$ cat src/rtl/wb_ram_lat_pkg.sv
// Shared definitions for wb_ram_lat: FSM state encoding, counter sizing,
// latency legality check and Wishbone byte-lane helpers.
package wb_ram_lat_pkg;

    typedef enum logic [1:0] {
        ST_IDLE = 2'b00,
        ST_WAIT = 2'b01,
        ST_RESP = 2'b10
    } state_e;

    // Wide enough to hold LATENCY-1 for the largest legal latency.
    localparam int CNT_W       = 4;
    localparam int LATENCY_MIN = 1;
    localparam int LATENCY_MAX = 15;

    function automatic int lanes_of(input int width);
        return width / 8;
    endfunction

    // Number of byte-offset bits below the word index in a byte address.
    function automatic int lane_addr_bits(input int width);
        return (width > 8) ? $clog2(width / 8) : 0;
    endfunction

    function automatic bit latency_ok(input int lat);
        return (lat >= LATENCY_MIN) && (lat <= LATENCY_MAX);
    endfunction

endpackage

$ cat src/rtl/wb_ram_lat_ram_array.sv
// wb_ram_lat_ram_array: single-port-per-direction RAM with a registered
// read port and byte-enable write port. Contents are not reset.
module wb_ram_lat_ram_array #(
    parameter int WIDTH   = 128,
    parameter int DEPTH   = 16,
    parameter int AW      = 4,
    parameter     ROMPATH = ""
) (
    input  logic               clk,
    input  logic [AW-1:0]      i_rd_addr,
    output logic [WIDTH-1:0]   o_rd_data,
    input  logic               i_wr_en,
    input  logic [AW-1:0]      i_wr_addr,
    input  logic [WIDTH/8-1:0] i_wr_be,
    input  logic [WIDTH-1:0]   i_wr_data
);

    if ((WIDTH % 8) != 0 || DEPTH < 1) begin : g_bad_geometry
        $error("wb_ram_lat_ram_array: illegal geometry for image '%s'", ROMPATH);
    end

    logic [WIDTH-1:0] r_mem [DEPTH];
    logic [WIDTH-1:0] r_rd_data;

    // Byte-lane write and synchronous read of the addressed word.
    // NOTE: the array deliberately has no reset branch; clearing a memory
    // on reset would turn it into a huge register bank instead of a RAM.
    always_ff @(posedge clk) begin
        if (i_wr_en) begin
            for (int b = 0; b < WIDTH / 8; b++) begin
                if (i_wr_be[b]) begin
                    r_mem[i_wr_addr][b*8 +: 8] <= i_wr_data[b*8 +: 8];
                end
            end
        end
        r_rd_data <= r_mem[i_rd_addr];
    end

    assign o_rd_data = r_rd_data;

endmodule

$ cat src/rtl/wb_ram_lat.sv
// wb_ram_lat: Wishbone classic slave RAM with programmable wait states,
// error termination for out-of-range words and abort on cyc_i drop.
module wb_ram_lat
    import wb_ram_lat_pkg::*;
#(
    parameter int WIDTH   = 128,
    parameter int ADDR_W  = 16,
    parameter int DEPTH   = 16,
    parameter int LATENCY = 1,
    parameter     ROMPATH = ""
) (
    input  logic               clk,
    input  logic               rst,
    input  logic [ADDR_W-1:0]  adr_i,
    input  logic [WIDTH-1:0]   dat_i,
    output logic [WIDTH-1:0]   dat_o,
    input  logic               we_i,
    input  logic [WIDTH/8-1:0] sel_i,
    input  logic               stb_i,
    input  logic               cyc_i,
    output logic               ack_o,
    output logic               err_o
);

    localparam int LANES  = lanes_of(WIDTH);
    localparam int OFS_W  = lane_addr_bits(WIDTH);
    localparam int IDX_W  = ADDR_W - OFS_W;
    localparam int MEM_AW = (DEPTH > 1) ? $clog2(DEPTH) : 1;
    localparam logic [CNT_W-1:0] CNT_LOAD = CNT_W'(LATENCY - 1);

    if (!latency_ok(LATENCY)) begin : g_bad_latency
        $error("wb_ram_lat: LATENCY %0d outside legal range", LATENCY);
    end

    state_e             r_state;
    state_e             w_state_nxt;
    logic [CNT_W-1:0]   r_cnt;
    logic [MEM_AW-1:0]  r_idx;
    logic               r_oor;
    logic               r_we;
    logic [LANES-1:0]   r_sel;
    logic [WIDTH-1:0]   r_wdat;

    logic [IDX_W-1:0]   w_req_idx;
    logic               w_req_oor;
    logic               w_accept;
    logic [MEM_AW-1:0]  w_rd_idx;
    logic [WIDTH-1:0]   w_rdata;
    logic               w_wr_en;

    assign w_req_idx = adr_i[ADDR_W-1:OFS_W];
    assign w_req_oor = (32'(w_req_idx) >= 32'(DEPTH));
    assign w_accept  = (r_state == ST_IDLE) && cyc_i && stb_i;

    // While idle the RAM reads the live address so the word is ready for a
    // single-cycle response; afterwards it keeps reading the latched index.
    assign w_rd_idx = (r_state == ST_IDLE) ? w_req_idx[MEM_AW-1:0] : r_idx;

    // State register.
    // NOTE: sequential state uses non-blocking assignment so every flop
    // samples pre-edge values regardless of block ordering.
    always_ff @(posedge clk or negedge rst) begin
        if (!rst) begin
            r_state <= ST_IDLE;
        end else begin
            r_state <= w_state_nxt;
        end
    end

    // Next-state logic: accept, count down wait states, abort, respond.
    // NOTE: the default assignment first keeps this block free of latches.
    always_comb begin
        w_state_nxt = r_state;
        case (r_state)
            ST_IDLE: begin
                if (w_accept) begin
                    w_state_nxt = (CNT_LOAD == '0) ? ST_RESP : ST_WAIT;
                end
            end
            ST_WAIT: begin
                if (!cyc_i) begin
                    w_state_nxt = ST_IDLE;
                end else if (r_cnt == CNT_W'(1)) begin
                    w_state_nxt = ST_RESP;
                end
            end
            ST_RESP: w_state_nxt = ST_IDLE;
            default: w_state_nxt = ST_IDLE;
        endcase
    end

    // Request latches and wait-state counter; later input changes are ignored.
    always_ff @(posedge clk or negedge rst) begin
        if (!rst) begin
            r_cnt  <= '0;
            r_idx  <= '0;
            r_oor  <= 1'b0;
            r_we   <= 1'b0;
            r_sel  <= '0;
            r_wdat <= '0;
        end else if (w_accept) begin
            r_cnt  <= CNT_LOAD;
            r_idx  <= w_req_idx[MEM_AW-1:0];
            r_oor  <= w_req_oor;
            r_we   <= we_i;
            r_sel  <= sel_i;
            r_wdat <= dat_i;
        end else if (r_state == ST_WAIT) begin
            r_cnt <= r_cnt - 1'b1;
        end
    end

    // Response outputs: one-cycle ack or err, read data only on a read ack.
    always_comb begin
        ack_o   = 1'b0;
        err_o   = 1'b0;
        w_wr_en = 1'b0;
        dat_o   = '0;
        if (r_state == ST_RESP) begin
            if (r_oor) begin
                err_o = 1'b1;
            end else begin
                ack_o   = 1'b1;
                w_wr_en = r_we;
                if (!r_we) begin
                    dat_o = w_rdata;
                end
            end
        end
    end

    wb_ram_lat_ram_array #(
        .WIDTH   (WIDTH),
        .DEPTH   (DEPTH),
        .AW      (MEM_AW),
        .ROMPATH (ROMPATH)
    ) u_ram (
        .clk       (clk),
        .i_rd_addr (w_rd_idx),
        .o_rd_data (w_rdata),
        .i_wr_en   (w_wr_en),
        .i_wr_addr (r_idx),
        .i_wr_be   (r_sel),
        .i_wr_data (r_wdat)
    );

endmodule

$ cat config.mk
export PLATFORM = ihp-sg13g2
export DESIGN_NAME = wb_ram_lat
export DESIGN_NICKNAME = d
export VERILOG_FILES = /design/src/rtl/wb_ram_lat_pkg.sv /design/src/rtl/wb_ram_lat_ram_array.sv /design/src/rtl/wb_ram_lat.sv
export SDC_FILE = /design/constraint.sdc
export NUM_CORES = 2
export LEC_CHECK = 0
export ABC_AREA = 0
export BUFFER_PORTS_ARGS = -buffer_cell sg13g2_buf_1
export CORE_MARGIN = 22
export CORE_UTILIZATION = 30
export CTS_CLUSTER_DIAMETER = 100
export CTS_CLUSTER_SIZE = 6
export DETAILED_ROUTE_END_ITERATION = 10
export GPL_TIMING_DRIVEN = 0
export PLACE_DENSITY = 0.46
export RECOVER_POWER = 100
export SLEW_MARGIN = 25
export SYNTH_ARGS = -nofsm -noshare
export SYNTH_HDL_FRONTEND = slang
export SYNTH_HIERARCHICAL = 1
export SYNTH_SLANG_ARGS = --single-unit
$ cat constraint.sdc
create_clock -name clk -period 1.9 [get_ports clk]
set_clock_uncertainty 0.05 [all_clocks]
set_input_delay 0.095 -clock clk [delete_from_list [all_inputs] [get_ports clk]]
set_output_delay 0.095 -clock clk [all_outputs]
set_load 0.05 [all_outputs]
==> results.md <==
Outcome:
- The flow ran to the end, but the final reports show violations.
- The checks that failed: max-fanout violations, negative setup slack.

Timing:
- Setup violations remaining at the end of the flow were counted as 488.
- Based on the critical path, the design can be clocked at up to about 440 MHz.
- The time the final worst path needs with I/O delays and setup is 2.29 ns.
- Setup repair after global routing could not meet its margin everywhere.
- The total count of max-transition violations in the final report is 0.
- Setup total negative slack on the finished layout was measured at -38.48 ns.
- The worst relative slew slack is 72.0%.
- In the post-route analysis, the smallest setup slack over all paths is -0.393 ns.
- The final hold violation count is 0.
- For the pin with the worst max-slew slack, the measured transition is roughly 0.70 ns.
- The post-route fraction of the period consumed by the critical path is 121%.
- Hold timing on the final database bottoms out at a slack of 0.235 ns.
- The max-fanout violation count is 5.

Route:
- The number of antenna-violating nets in the routed design is 0.
- The routed layout has 63600 vias.
- Dividing the detail-routed wire length by the instance count gives roughly 55 um.
- The routed design has 576000 um of wire.
- The violation count after the first detailed-routing iteration is 3108.
- Before antenna repair, the detailed router went through 5 iterations.
- The post-detailed-route DRC marker count is 0.
- The average vias per placed instance is 6.03.

Logic synthesis:
- After synthesis the netlist holds a flip-flop and latch count of 2327.
- After synthesis the cells add up to between 150000 and 200000 sq um.
- The synthesized instance count is 6682.
- The count of distinct cell types in the synthesized netlist is 31.
- The count of synthesis-stage warnings from yosys is 4.
- Sequential cells were found to cover 58.0% of the synthesized design area.
- Dividing the synthesized area by the synthesized cell count gives 29.4 sq um.
- Of the post-synthesis cell area, the part taken by muxes is between 30% and 40%.
- Of the total synthesized cell area, the portion taken by AND, OR, NAND and NOR gates is under 10%.
- The main combinational cell family by area after synthesis is multiplexers.
- The synthesized netlist devotes 0.693% of its cell area to compound gates.
- The post-synthesis xor/xnor area fraction is 0%.

Global routing:
- The aggregate global-route resource usage is roughly a tenth.
- The aggregate global routing overflow is 0.
- The initial antenna violation count is 19.
- The global-route wire length before repair is 757000 um.
- Entering global routing, the biggest net connects 17 pins.
- The via count of the first global-routing pass is 69900.

Placement:
- The sum of net half-perimeters after detailed placement is 427000 um.
- At the end of routability-driven placement, the weighted congestion stood at 0.467.
- After detailed placement, the total cell area comes to around 220000 sq um.
- The count of buffers added on input and output ports is between 200 and 300.

Floorplan:
- In this run the horizontal extent of the chip is 853 um.
- The cell row count is 213.
- The area of the die is 728000 sq um.
- The I/O pin count is 295.
- The number of tap cells inserted is 0.
- The core outline area is 651000 sq um.
- The die is roughly 850 um tall.
- For this configuration, the core starts out at a cell density of 30.2%.

Cells and area:
- Leaving out fill and tap cells, the most frequent cell in the layout is dfrbpq_1.
- The number of nets in the layout is 10600.
- The library cells used most frequently in the layout, excluding fill and tap cells, are dfrbpq_1 (2326), tiehi (2176), mux2_1 (1947), buf_16 (711), buf_1 (678).
- In the final layout, the share of cells above drive strength 1 is 19.5%.
- The area growth from synthesis to final layout is 30.9%.
- Once layout is done, the placed cells without fillers occupy 257000 sq um.

Power and ir drop:
- The worst-case vdd ir drop is 9.72 mV.
- Internal power comes to 0.120 W.
- The design draws 0.147 W.
- Registers are responsible for 50.4% of the overall power.
- Combinational logic is responsible for 10.5% of the overall power.
- Net switching is 18.3% of the power.
- The switching power is around 0.027 W.
- The static power due to leakage is 26900 nW.
- For this design the ratio of total power to cell area is 572 nW/um^2.
- The share of total power in the clock network is 39.1%.

Critical path:
- The cell family with the largest share of critical-path delay is buffers and inverters.
- In this design, the stage delay of the slowest critical-path cell is ~0.43 ns.
- Along the worst path, the maximum fanout reaches 8.
- Together, buffers and inverters on the worst path number 7.
- The arrival time at the worst endpoint is 2.48 ns.
- Data on the critical path is required at its endpoint by 2.09 ns.
- The largest individual stage delay along the critical path comes from the cell o21ai_1.
- The critical path class is reg -> reg.
- The sort of element at the start of the critical path is a register.
- In this design, the critical path's most frequently occurring cell is buf_16.
- STA classifies the critical path endpoint as a register.
- Walking the worst path, the cells encountered are buf_16, buf_2, mux2_2, buf_8, buf_16, buf_16, buf_8, buf_4, mux4_1, and2_1, a21oi_1, o21ai_1.

Clocking:
- The root buffer cell chosen for the clock tree is buf_16.
- The clock passes through at most 4 buffers.
- At the later pin of the worst-skew pair, clock insertion delay measures between 0.5 and 0.6 ns.
- Clock-pin slew was measured on the worst setup and hold paths at 0.02 ns.
- The H-tree generated during clock tree synthesis spans 6 levels.
- TritonCTS built the clock tree.
- The number of buffers inserted during clock tree synthesis is 462.
- Counting every sink on the clock net gives 2327.

Worst hold path:
- The worst hold path belongs to the class in -> reg.

Run:
- The total of max-cap violations is 0.
[sequential cells by signal (all words and copies together), names as in the netlist]
name,cells
r_idx,4
r_oor,1
r_sel,16
r_state,1
r_wdat,128
r_we,1
u_ram/o_rd_data,128
u_ram/r_mem,2048
[worst paths after layout]
check / from / endpoint / slack (ns) / cells after the start
setup reg to reg: r_state[1]$_DFFE_PN0P_ / u_ram/o_rd_data[43]$_DFF_P_ / -0.39 / 12
setup / recovery: r_state[1]$_DFFE_PN0P_ / u_ram/o_rd_data[43]$_DFF_P_ / -0.39 / 12
hold / removal: dat_i[7] / r_wdat[7]$_DFFE_PN0P_ / 0.24 / 3
min in group asynchronous: rst / r_idx[2]$_DFFE_PN0P_ / 0.72 / 3
max in group asynchronous: rst / r_wdat[36]$_DFFE_PN0P_ / -0.10 / 7
hold reg to reg: r_wdat[79]$_DFFE_PN0P_ / r_wdat[79]$_DFFE_PN0P_ / 0.26 / 1
[area by class of cell]
| class | instances | area, sq um |
|---|---|---|
| multi-input cells | 3562 | 70300 |
| flip-flops and latches | 2327 | 114000 |
| plain buffers | 780 | 14100 |
| repair buffers | 1154 | 19400 |
| diodes | 12 | 65.3 |
| fillers | 37600 | 394000 |
| clock buffers | 519 | 23500 |
| tie cells | 2176 | 15800 |
| inverters | 3 | 18.1 |
| clock inverters | 10 | 81.6 |
[logic make-up (layout without fill, tap and decap cells)]
group,Yosys count,in the layout
AOI/OAI and AO/OA,143,143
buffers and inverters,792,2466
DFF,2327,2327
muxes,2833,2833
other,1,2188
and+or+nand+nor,586,586
[synthesized netlist by cell type]
| cell type | instances | area share (%) |
|---|---|---|
| dfrbpq_1 | 2327 | 58 |
| mux2_1 | 1947 | 18 |
| mux4_1 | 568 | 11 |
| mux2_2 | 318 | 3.2 |
| buf_1 | 262 | 0.97 |
| buf_8 | 253 | 3.0 |
| buf_4 | 178 | 1.3 |
| and2_1 | 168 | 0.78 |
| nor2_2 | 126 | 0.70 |
| nand2_1 | 113 | 0.42 |
| o21ai_1 | 71 | 0.33 |
| buf_2 | 65 | 0.30 |
| nor2_1 | 64 | 0.24 |
| a21oi_1 | 55 | 0.25 |
| nand2_2 | 40 | 0.22 |
| nor2b_1 | 34 | 0.16 |
| buf_16 | 31 | 0.72 |
| nand2b_1 | 18 | 0.083 |
| a221oi_1 | 9 | 0.066 |
| a22oi_1 | 7 | 0.039 |
| nand3_1 | 6 | 0.028 |
| nor2b_2 | 6 | 0.039 |
| nor3_1 | 5 | 0.023 |
| inv_1 | 3 | 0.0083 |
| nor4_1 | 2 | 0.011 |
| a21o_1 | 1 | 0.0065 |
| and4_1 | 1 | 0.0074 |
| nand3b_1 | 1 | 0.0065 |
| nand4_1 | 1 | 0.0055 |
| or2_1 | 1 | 0.0046 |
| tiehi | 1 | 0.0037 |
[per-stage QoR]
step / util (%) / instances / worst slack, ns
2_1_floorplan: - / 8857 / 0.317
3_3_place_gp: 32.9 / 9147 / -3.95
3_5_place_dp: 33.3 / 9523 / -3.18
4_1_cts: 39.1 / 10500 / -0.534
5_1_grt: 39.5 / 10500 / -0.603
6_report: 39.5 / 10500 / -0.393
[tightest hold or removal path: stages]
cell	delay, ns
dlygate4sd3_1	0.36
buf_1	0.16
mux2_1	0.15
[power by group through the flow]
stage               logic [W]  clock network (W)  registers [W]
floorplan             0.00886                  0         0.0738
global placement       0.0126                  0         0.0747
detailed placement     0.0137                  0         0.0747
CTS                    0.0154             0.0577         0.0742
global route           0.0166             0.0598         0.0745
finish                 0.0155             0.0576         0.0742
[metal layers]
layer / wire [um] / share of wire [%] / vias to the layer above / track usage, %
Metal1: - / - / 32300 / -
Metal3: 275000 / 48 / 770 / 17.4
Metal5: 877 / 0.15 / - / 0.0444
Metal2: 290000 / 50 / 30500 / 22.4
Metal4: 10000 / 1.7 / 30 / 0.210
[timing repair]
item | 4_1_cts | 5_1_grt
hold buffers | 298 | 6
endpoints found under the setup margin | 2142 | 2092
hold endpoints to repair | 150 | 13
gates resized for setup | 965 | 330
pin swaps | 79 | 79
setup buffers | 146 | 38
Note: power is estimated with default switching activity, not from simulation.
